[src/rtl/mips_mem_port.sv]
// Memory-access stage for the multicycle MIPS decoder: turns IorD/IRwrite/memwrite
// into req/ack transactions, owns the instruction and data registers, stalls the decoder.
module mips_mem_port #(
  parameter int unsigned DATA_W   = 32,
  parameter int unsigned MAX_WAIT = 15
) (
  input  logic              clk,
  input  logic              reset_n,
  input  logic              IorD,
  input  logic              IRwrite,
  input  logic              memwrite,
  input  logic [DATA_W-1:0] pc,
  input  logic [DATA_W-1:0] aluout,
  input  logic [DATA_W-1:0] writedata,
  output logic [DATA_W-1:0] instr,
  output logic [DATA_W-1:0] data,
  output logic              stall,
  output logic              err,
  output logic              mem_req,
  output logic              mem_we,
  output logic [DATA_W-1:0] mem_addr,
  output logic [DATA_W-1:0] mem_wdata,
  input  logic [DATA_W-1:0] mem_rdata,
  input  logic              mem_ack
);

  localparam int unsigned CNT_W = $clog2(MAX_WAIT + 1);

  typedef enum logic [1:0] {IDLE, REQ, DONE} state_t;

  state_t           state, next_state;
  logic [CNT_W-1:0] wait_cnt;
  logic             fetch;
  logic             start;
  logic             timeout;

  assign start   = IRwrite | IorD;
  // Fires on the MAX_WAIT-th REQ cycle without an ack; an ack in that cycle still wins.
  assign timeout = (state == REQ) && !mem_ack && (wait_cnt == CNT_W'(MAX_WAIT - 1));

  always_ff @(posedge clk or negedge reset_n) begin
    if (!reset_n) state <= IDLE;
    else          state <= next_state;
  end

  always_comb begin
    next_state = state;
    stall      = 1'b0;
    unique case (state)
      IDLE: begin
        stall = start & reset_n;
        if (start) next_state = REQ;
      end
      REQ: begin
        stall = 1'b1;
        if (mem_ack || timeout) next_state = DONE;
      end
      DONE:    next_state = IDLE;
      default: next_state = IDLE;
    endcase
  end

  always_ff @(posedge clk or negedge reset_n) begin
    if (!reset_n) begin
      instr     <= '0;
      data      <= '0;
      err       <= 1'b0;
      mem_req   <= 1'b0;
      mem_we    <= 1'b0;
      mem_addr  <= '0;
      mem_wdata <= '0;
      wait_cnt  <= '0;
      fetch     <= 1'b0;
    end else begin
      unique case (state)
        IDLE: begin
          if (start) begin
            mem_addr  <= IorD ? aluout : pc;
            mem_we    <= memwrite;
            mem_wdata <= writedata;
            mem_req   <= 1'b1;
            wait_cnt  <= '0;
            fetch     <= IRwrite;
          end
        end
        REQ: begin
          if (mem_ack) begin
            if (!mem_we) begin
              if (fetch) instr <= mem_rdata;
              else       data  <= mem_rdata;
            end
            mem_req <= 1'b0;
            mem_we  <= 1'b0;
          end else if (timeout) begin
            err     <= 1'b1;
            mem_req <= 1'b0;
            mem_we  <= 1'b0;
          end else begin
            wait_cnt <= wait_cnt + CNT_W'(1);
          end
        end
        default: ;
      endcase
    end
  end

endmodule

[config.mk]
export PLATFORM = ihp-sg13g2
export DESIGN_NAME = mips_mem_port
export DESIGN_NICKNAME = d
export VERILOG_FILES = /design/src/rtl/mips_mem_port.sv
export SDC_FILE = /design/constraint.sdc
export NUM_CORES = 1
export LEC_CHECK = 0
export BUFFER_PORTS_ARGS = -buffer_cell sg13g2_buf_2
export CAP_MARGIN = 30
export CORE_MARGIN = 18
export CORE_UTILIZATION = 35
export CTS_CLUSTER_SIZE = 4
export DETAILED_ROUTE_END_ITERATION = 6
export GPL_ROUTABILITY_DRIVEN = 0
export PLACE_DENSITY = 0.7
export SYNTH_ARGS = -nofsm -noshare
export SYNTH_HDL_FRONTEND = slang
export SYNTH_SLANG_ARGS = --single-unit
[constraint.sdc]
create_clock -name clk -period 1.45 [get_ports clk]
set_input_delay 0.0725 -clock clk [delete_from_list [all_inputs] [get_ports clk]]
set_output_delay 0.0725 -clock clk [all_outputs]
set_load 0.02 [all_outputs]
==> flow_summary_export.csv, run 1 <==
group,metric,value,unit
routing,wl_metal3,13100,um
routing,drc,0,
global_route,grt_max_degree,17,
timing,clock_skew,0.0139,ns
routing,via_count,5119,
cts,cts-buffers-inserted,49,
routing,postRouteAntennaNets,0,
critical_path,path_cells,"nor2_1 -> nor2b_1 -> buf_1 -> buf_2 -> buf_2 -> buf_1 -> nor2_1 -> a21oi_1",
final_layout,fin_cells,939,
logic_synthesis,postSynthCellCount,441,
logic_synthesis,synth_area_per_cell,23.5,um2
logic_synthesis,synthMuxAreaShare,16.8,%
die,rows,45,
global_route,grtUsageTotal,8.57,%
power,seqPwrFrac,46.5,%
die,io_pins,266,
critical_path,cp_num_buf_inv,4,
final_layout,fillCellCount,1441,
global_route,grt_pass1_vias,5597,
die,start_util,35.5,%
die,chipWidth,208,um
die,dieArea,43400,um2
die,n_tap_cell,0,
final_layout,nNetsFinal,1065,
cts,clkTransAtPathRegs,0.03,ns
final_layout,multi_input_area,3270,um2
logic_synthesis,ys_top_cells_by_count,"dfrbpq_1 (138), mux2_1 (94), a21oi_1 (68)",
die,fp.dieH,208,um
cts,cts_tree,"built",
job,maxCapViolations,0,
final_layout,regArea,6760,um2
critical_path,slowest_delay,0.22,ns
logic_synthesis,yosysTopAreaCellShare,65.1,%
power,switching_share,25.7,%
cts,htree_num_levels,5,
routing,vias_per_cell,5.45,
global_route,grt_pass1_wl,41500,um
critical_path,startpoint_type,"flop",
critical_path,reg2reg_slack,0.19,ns
critical_path,path_max_fanout,8,
routing,wire_per_inst,29.8,um
cts,cts_setup_buffers,0,
power,p_comb_share,27.8,%
logic_synthesis,synth_area,10400,um2
logic_synthesis,synth-simple-area-share,7.51,%
routing,metal2_length,14300,um
logic_synthesis,yosysSeqAreaShare,65.1,%
logic_synthesis,synth_warnings,1,
cts,cts_root_buffer,"buf_8",
logic_synthesis,syn-num-nets,575,
timing,tightest_slew,0.245,ns
final_layout,diodes,0,
power,p_leak,957,nW
power,total_power,0.0181,W
logic_synthesis,synth.most_common_cell,"dfrbpq_1",
placed_design,hpwl,19700,um
logic_synthesis,synth_xor_area_share,0,%
placed_design,placedCellCount,749,
placed_design,io_buffer_count,265,
routing,wirelength,28000,um
final_layout,syn2layout_area_growth,61.1,%
power,power_density,1080,nW/um2
cts,clock_sinks,138,
power,vdd_drop_max,0.00907,V
global_route,antenna_found_initial,0,
logic_synthesis,synth_cell_type_count,24,
final_layout,final_core_util,57.2,%
timing,period_minus_slack,1.26,ns
logic_synthesis,ys_top_cells_by_area,"dfrbpq_1 (65%), mux2_1 (16%), a21oi_1 (5.9%), nor2b_1 (3.1%), nor2_1 (2.4%)",
critical_path,reg2reg_from,"state[1]$_DFFE_PN0P_",
timing,finalCritPeriodShare,87.0,%
logic_synthesis,synth_compound_area_share,7.13,%
logic_synthesis,synth-seq-cells,138,
critical_path,critPathSlowestCell,"dfrbpq_1",
logic_synthesis,synth_top_cell_by_area,"dfrbpq_1",
timing,rsz0062_at_grt,"no",
critical_path,critPathRequiredTime,1.68,ns
routing,drt_first_pass_iters,4,
routing,top_layer,"Metal4",
min_path,worstHoldPathType,"primary input to asynchronous set/reset pin",
cts,insertion_delay,0.38,ns
timing,drv_slew,0,
timing,drv_fanout,1,
run_status,violations,"fanout limit",
timing,tns,0,ns
routing,drt_iter0_markers,214,
cts,cts_buffer_depth,3,
global_route,grt_remaining_overflow,0,
power,p_int,0.0135,W
logic_synthesis,synth_comb_area_leader,"multiplexers",
critical_path,path_class,"flop to flop",
critical_path,reg2reg_depth,8,
critical_path,crit_family,"buffers and inverters",
timing,hold_violations,0,
logic_synthesis,synth_flop_cell,"dfrbpq_1",
run_status,outcome,"complete, but fails checks",
final_layout,layout-drive-gt1-share,35.7,%
timing,setup_viol,0,
timing,slew_headroom,90.2,%
critical_path,arrival,1.49,ns
die,core_area,29200,um2
power,clockPowerShare,25.7,%
timing,fmaxAchievable,793,MHz
critical_path,r2r_end,"mem_addr[9]$_DFFE_PN0P_",
critical_path,crit_path_end_kind,"flop",
power,power.switching,0.00465,W
routing,metal4WireLength,598,um
[power by group through the flow]
| stage | logic (W) | registers [W] | clock network [W] |
|---|---|---|---|
| after floorplan | 0.00178 | 0.00927 | 0 |
| after global placement | 0.00470 | 0.00840 | 0 |
| after detailed placement | 0.00478 | 0.00840 | 0 |
| after CTS | 0.00502 | 0.00841 | 0.00468 |
| after global routing | 0.00541 | 0.00857 | 0.00490 |
| final | 0.00503 | 0.00842 | 0.00466 |
[metrics by stage]
stage	hold slack (ns)	worst slack [ns]	area, um2
CTS	0.0626	0.119	16700
finish	0.0625	0.189	16700
detailed placement	0.262	0.132	13000
global placement	0.261	0.255	13000
floorplan	0.170	0.353	10400
global route	0.0854	0.0378	16700
[routing by layer]
metal / global-route usage, % / vias to the layer above
Metal4: 0.246 / 0
Metal5: 0 / -
Metal2: 20.7 / 2400
Metal1: - / 2631
Metal3: 14.1 / 88
[how the worst max path moves through the flow]
stage	from	endpoint	cells past startpoint
6_report	state[1]$_DFFE_PN0P_	mem_addr[9]$_DFFE_PN0P_	8
5_1_grt	state[1]$_DFFE_PN0P_	mem_addr[9]$_DFFE_PN0P_	8
2_1_floorplan	state[1]$_DFFE_PN0P_	data[0]$_DFFE_PN0P_	5
3_3_place_gp	state[0]$_DFFE_PN0P_	instr[19]$_DFFE_PN0P_	5
3_5_place_dp	state[1]$_DFFE_PN0P_	mem_wdata[30]$_DFFE_PN0P_	6
4_1_cts	state[1]$_DFFE_PN0P_	mem_addr[9]$_DFFE_PN0P_	8
[worst reg2reg max path, delay by kind of cell (launching register included)]
kind | cells | stage delay, ns
buf+inv | 4 | 0.51
simple gates | 3 | 0.33
flops | 1 | 0.22
compound gates | 1 | 0.07
[final cells by class]
| cell class | instances | share of cell area [%] |
|---|---|---|
| timing repair buffer | 466 | 30.5 |
| inverter | 8 | 0.260 |
| multi-input combinational | 268 | 19.5 |
| clock inverter | 10 | 0.325 |
| sequential | 138 | 40.4 |
| clock buffer | 49 | 8.99 |
[sequential cells by signal, indices dropped and copies added (netlist names)]
signal and cells:
mem_wdata 32, err 1, instr 32, mem_req 1, mem_we 1, fetch 1, data 32, state 2
wait_cnt 4, mem_addr 32
[layout by cell type (no fill, tap or decap), types with 4 or more instances in the layout]
master,count
buf_8,34
o21ai_1,11
and2_1,4
nor3_1,4
buf_16,16
inv_1,18
a21oi_1,68
mux2_1,94
buf_2,279
dfrbpq_1,138
nor2_1,35
buf_1,54
nand3_1,4
nor2b_1,35
dlygate4sd3_1,131
[cell families (layout without fill, tap and decap cells)]
family / after synthesis / count (layout)
compound gates: 81 / 81
buf+inv: 35 / 533
flops: 138 / 138
simple gates: 91 / 91
mux: 96 / 96
[repair_timing]
item                                    CTS  global route
endpoints found under the setup margin    0             7
endpoints found under the hold margin   133             0
hold buffers                            131             0
resized for setup                         0             1
No activity file was read; power rests on OpenSTA's default activity.
==> run 2, diff against run 1 <==
Settings changed: REMOVE_ABC_BUFFERS from default to 1.
==> flow_summary_export.csv, run 2 (same netlist as run 1, synthesis figures left out) <==
group,metric,value,unit
cts,cts-buffers-inserted,49,
critical_path,r2r_end,"mem_addr[27]$_DFFE_PN0P_",
routing,drt_first_pass_iters,4,
final_layout,layout-drive-gt1-share,35.8,%
critical_path,startpoint_type,"flop",
placed_design,placedCellCount,752,
critical_path,critPathRequiredTime,1.68,ns
die,io_pins,266,
critical_path,path_max_fanout,8,
critical_path,crit_path_end_kind,"flop",
power,switching_share,25.9,%
die,fp.dieH,208,um
power,vdd_drop_max,0.00923,V
timing,slew_headroom,86.2,%
timing,setup_viol,0,
power,power_density,1090,nW/um2
final_layout,final_core_util,57.2,%
run_status,outcome,"complete, but fails checks",
power,seqPwrFrac,46.2,%
min_path,min_path_cells,4,
timing,tightest_slew,0.347,ns
global_route,grt_pass1_wl,42500,um
critical_path,reg2reg_from,"state[1]$_DFFE_PN0P_",
global_route,grt_max_degree,17,
power,p_int,0.0135,W
job,maxCapViolations,0,
min_path,worstHoldPathType,"primary input to flop",
critical_path,path_class,"flop to flop",
final_layout,post-route-cell-area,16700,um2
routing,via_count,5283,
timing,rsz0062_at_grt,"no",
final_layout,layout_common_cells,"buf_2 (277), dfrbpq_1 (138), dlygate4sd3_1 (128)",
critical_path,reg2reg_depth,8,
global_route,grt_remaining_overflow,0,
global_route,antenna_found_initial,0,
die,dieArea,43400,um2
die,core_area,29200,um2
timing,fmaxAchievable,785,MHz
cts,cts_buffer_depth,3,
timing,period_minus_slack,1.27,ns
placed_design,hpwl,19800,um
placed_design,io_buffer_count,265,
cts,cts_tree,"built",
placed_design,dpl-instance-area,13100,um2
timing,drv_slew,0,
routing,wirelength,29400,um
routing,drt_iter0_markers,234,
cts,cts_root_buffer,"buf_8",
final_layout,nNetsFinal,1065,
timing,finalCritPeriodShare,87.9,%
min_path,min_to,"mem_addr[1]$_DFFE_PN0P_",
die,start_util,35.5,%
routing,vias_per_cell,5.63,
final_layout,diodes,0,
cts,clkTransAtPathRegs,0.02,ns
final_layout,syn2layout_area_growth,61.1,%
timing,clock_skew,0.00828,ns
cts,cts_setup_buffers,0,
timing,hold_violations,0,
die,rows,45,
global_route,grtUsageTotal,8.84,%
cts,insertion_delay,0.37,ns
critical_path,reg2reg_slack,0.18,ns
power,p_comb_share,28.1,%
run_status,violations,"fanout limit",
timing,drv_fanout,1,
power,power.switching,0.00471,W
die,chipWidth,208,um
global_route,grt_pass1_vias,5500,
routing,postRouteAntennaNets,0,
min_path,hold_path.startpoint,"pc[1]",
cts,htree_num_levels,5,
power,p_leak,964,nW
final_layout,fillCellCount,1409,
cts,clock_sinks,138,
routing,wire_per_inst,31.3,um
final_layout,fin_cells,939,
critical_path,arrival,1.50,ns
routing,drc,0,
power,clockPowerShare,25.7,%
die,n_tap_cell,0,
final_layout,layout_commonest_cell,"buf_2",
## run 2: changes by cell type in the layout (fill, tap and decap cells not counted)
cell	previous run	this run
buf_1	54	57
buf_2	279	277
buf_4	1	2
buf_8	34	35
dlygate4sd3_1	131	128
nor2b_1	35	34
nor2b_2	1	2
## run 2: worst max-delay path by stage
stage / slack (ns) / endpoint / startpoint
after floorplan: -1.60 / mem_wdata[0]$_DFFE_PN0P_ / state[1]$_DFFE_PN0P_
after global placement: 0.24 / data[11]$_DFFE_PN0P_ / state[1]$_DFFE_PN0P_
after detailed placement: 0.16 / mem_addr[27]$_DFFE_PN0P_ / state[1]$_DFFE_PN0P_
after CTS: 0.15 / mem_addr[27]$_DFFE_PN0P_ / state[1]$_DFFE_PN0P_
after global routing: 0.04 / mem_addr[27]$_DFFE_PN0P_ / state[1]$_DFFE_PN0P_
final: 0.18 / mem_addr[27]$_DFFE_PN0P_ / state[1]$_DFFE_PN0P_
## run 2: power groups by stage
stage          clock network [W]  registers (W)  logic [W]
2_1_floorplan                  0        0.00926    0.00178
4_1_cts                  0.00471        0.00837    0.00507
3_3_place_gp                   0        0.00837    0.00477
5_1_grt                  0.00492        0.00853    0.00546
3_5_place_dp                   0        0.00839    0.00481
6_report                 0.00468        0.00840    0.00512
## run 2: layout make-up
type | count | area (um2) | area share, %
multi-input cells | 268 | 3270 | 19.5
clock buffers | 49 | 1500 | 8.99
clock inverters | 10 | 54.4 | 0.325
repair buffers | 466 | 5090 | 30.5
flip-flops and latches | 138 | 6760 | 40.4
inverters | 8 | 43.5 | 0.260
## run 2: timing repair
item / in CTS / in global routing
setup endpoints to repair: 0 / 1
resized for setup: 0 / 1
hold buffers: 128 / 0
hold endpoints to repair: 133 / 0
## run 2: per-layer routing
| metal | global-route usage [%] | routed length, um | up-vias |
|---|---|---|---|
| Metal1 | - | - | 2631 |
| Metal2 | 23.6 | 16600 | 2494 |
| Metal3 | 12.4 | 11500 | 156 |
| Metal4 | 0.615 | 1210 | 2 |
| Metal5 | 0 | 8 | - |
## run 2: worst max-delay path, cell delays in order (launching register included)
cell	delay [ns]
dfrbpq_1	0.21
nor2_1	0.14
nor2b_2	0.16
buf_8	0.10
buf_1	0.12
buf_2	0.11
buf_1	0.16
nor2_1	0.06
a21oi_1	0.08
## run 2: through the flow
| stage | power, W | setup slack, ns | hold WS [ns] | TNS [ns] |
|---|---|---|---|---|
| after floorplan | 0.0110 | -1.60 | 0.170 | -136.20 |
| after global routing | 0.0189 | 0.0413 | 0.0166 | 0 |
| after detailed placement | 0.0132 | 0.156 | 0.263 | 0 |
| final | 0.0182 | 0.176 | 0.0179 | 0 |
| after CTS | 0.0182 | 0.151 | 0.00179 | 0 |
| after global placement | 0.0131 | 0.241 | 0.263 | 0 |
==> run 3, diff against run 2 <==
Settings changed: ABC_AREA from default to 1, PLACE_DENSITY 0.7 to 0.69.
==> flow_summary_export.csv, run 3 <==
group,metric,value,unit
power,vdd_drop_max,0.0244,V
global_route,antenna_found_initial,0,
final_layout,diodes,0,
min_path,hold_path.startpoint,"IorD",
routing,wirelength,28500,um
final_layout,layout_common_cells,"buf_2 (271), dfrbpq_1 (138), o21ai_1 (132)",
global_route,use_metal2,21.5,%
routing,postRouteAntennaNets,0,
die,fp.dieH,211,um
critical_path,critPathRequiredTime,1.68,ns
global_route,grtUsageTotal,8.41,%
run_status,violations,"fanout limit",
die,core_area,30400,um2
routing,metal4WireLength,1040,um
placed_design,io_buffer_count,265,
logic_synthesis,synth_area_per_cell,19.8,um2
min_path,min_to,"mem_we$_DFFE_PN0P_",
final_layout,nNetsFinal,1169,
routing,wl_metal3,12100,um
timing,fmaxAchievable,873,MHz
timing,finalWorstSetupSlack,0.305,ns
logic_synthesis,synth_top_cell_by_area,"dfrbpq_1",
critical_path,crit_path_end_kind,"flop",
power,total_power,0.0176,W
die,chipWidth,211,um
routing,via_count,5628,
final_layout,fin_cells,1043,
min_path,min_path_cells,5,
cts,clkTransAtPathRegs,0.03,ns
power,p_leak,1020,nW
timing,hold_slack,0.0679,ns
critical_path,startpoint_type,"flop",
timing,setup_viol,0,
logic_synthesis,synth_compound_area_share,11.6,%
critical_path,path_max_fanout,8,
placed_design,dpl_worst_slack,0.310,ns
logic_synthesis,yosysSeqAreaShare,62.8,%
die,io_pins,266,
job,maxCapViolations,0,
global_route,use_metal3,12.8,%
cts,clock_sinks,138,
timing,drv_slew,0,
logic_synthesis,synth_cell_type_count,22,
logic_synthesis,synth_area,10800,um2
logic_synthesis,yosysTopAreaCellShare,62.8,%
cts,cts_tree,"built",
routing,wire_per_inst,27.3,um
final_layout,layout-drive-gt1-share,32.1,%
timing,clock_skew,0.00489,ns
logic_synthesis,ys_top_cells_by_count,"dfrbpq_1 (138), o21ai_1 (132), nand2_1 (110)",
global_route,use_metal4,0.368,%
placed_design,hpwl,20200,um
routing,vias_per_cell,5.40,
logic_synthesis,synth-simple-area-share,12.0,%
final_layout,regArea,6760,um2
routing,drt_first_pass_iters,4,
routing,drc,0,
logic_synthesis,synth_comb_area_leader,"simple AND/OR/NAND/NOR gates",
critical_path,r2r_end,"data[0]$_DFFE_PN0P_",
logic_synthesis,synth_flop_cell,"dfrbpq_1",
cts,cts_buffer_depth,3,
critical_path,reg2reg_from,"state[1]$_DFFE_PN0P_",
cts,cts-buffers-inserted,49,
timing,tightest_slew,0.238,ns
global_route,top_usage_layer,"Metal2",
logic_synthesis,synth-seq-cells,138,
logic_synthesis,synthMuxAreaShare,5.39,%
timing,hold_violations,0,
logic_synthesis,ys_top_cells_by_area,"dfrbpq_1 (63%), o21ai_1 (11%), nand2_1 (7.4%), mux2_1 (5.4%), nand2b_1 (2.8%)",
global_route,grt_pass1_wl,42700,um
logic_synthesis,synth_warnings,1,
final_layout,syn2layout_area_growth,56.2,%
cts,cts_root_buffer,"buf_8",
timing,drv_fanout,1,
critical_path,path_class,"flop to flop",
power,power_density,1050,nW/um2
die,start_util,35.4,%
logic_synthesis,postSynthCellCount,543,
min_path,worstHoldPathType,"primary input to flop",
die,rows,46,
die,dieArea,44700,um2
cts,insertion_delay,0.36,ns
timing,period_minus_slack,1.15,ns
routing,drt_iter0_markers,291,
logic_synthesis,synth_xor_area_share,0,%
cts,post_cts_resized,0,
routing,metal2_length,15400,um
timing,rsz0062_at_grt,"no",
final_layout,multi_input_area,3120,um2
timing,slew_headroom,90.5,%
placed_design,placedCellCount,853,
final_layout,fillCellCount,1559,
logic_synthesis,synth.most_common_cell,"dfrbpq_1",
critical_path,reg2reg_depth,7,
final_layout,layout_commonest_cell,"buf_2",
global_route,grt_pass1_vias,5773,
global_route,grt_max_degree,17,
cts,htree_num_levels,5,
global_route,grt_remaining_overflow,0,
run_status,outcome,"complete, but fails checks",
timing,finalCritPeriodShare,79.0,%
critical_path,arrival,1.37,ns
die,n_tap_cell,0,
critical_path,reg2reg_slack,0.30,ns
## run 3: cell types whose count changed in the layout (fill, tap and decap cells not counted), moves of 30 or more
cell      before  now
o21ai_1       11  132
nor2b_1       34    1
nand2_1        3  110
a21oi_1       68    4
mux2_1        94   32
inv_1         18   48
nand2b_1       1   33
## run 3: worst max path at each step
stage,start,slack [ns],depth (start not counted),to
2_1_floorplan,IorD,-0.30,6,wait_cnt[1]$_DFFE_PN0P_
3_3_place_gp,state[1]$_DFFE_PN0P_,0.35,7,data[20]$_DFFE_PN0P_
3_5_place_dp,state[1]$_DFFE_PN0P_,0.31,7,data[17]$_DFFE_PN0P_
4_1_cts,state[1]$_DFFE_PN0P_,0.29,7,data[0]$_DFFE_PN0P_
5_1_grt,state[1]$_DFFE_PN0P_,0.16,7,data[0]$_DFFE_PN0P_
6_report,state[1]$_DFFE_PN0P_,0.30,7,data[0]$_DFFE_PN0P_
## run 3: area by class of cell
class	count	area share [%]
Clock buffer	49	8.94
Clock inverter	10	0.324
Inverter	40	1.34
Multi-Input combinational cell	333	18.6
Sequential cell	138	40.2
Timing Repair Buffer	473	30.6
## run 3: stage by stage
step           setup TNS [ns]  util, %  instance area [um2]
5_1_grt                     0     55.4                16800
3_5_place_dp                0     43.2                13100
2_1_floorplan          -17.16        -                10100
3_3_place_gp                0     43.2                13100
6_report                    0     55.4                16800
4_1_cts                     0     55.4                16800
## run 3: worst max-delay path: stages, from the launching register on
cell      delay (ns)
dfrbpq_1        0.20
inv_4           0.03
nand2_2         0.09
nor3_2          0.14
nand2b_2        0.16
buf_4           0.14
buf_1           0.14
o21ai_1         0.11
## run 3: what timing repair did
action,in CTS,in global routing
setup buffers,0,0
hold buffers,131,0
hold endpoints to repair,133,0
## run 3: cells by family after synthesis
group | count (synthesis)
AND/OR/NAND/NOR | 164
multiplexers | 32
AO/OA/AOI/OAI | 137
flip-flops | 138
buffers and inverters | 72
## run 3: power breakdown
part,internal [W],switching [W]
sequential,0.00760,0.000640
combinational,0.00207,0.00264
clock,0.00328,0.00136
total,0.0130,0.00463
## run 3: metal layers
metal   vias up  part of all wire, %
Metal3      120                   42
Metal1     2885                    -
Metal4        0                  3.6
Metal5        -                    0
Metal2     2623                   54
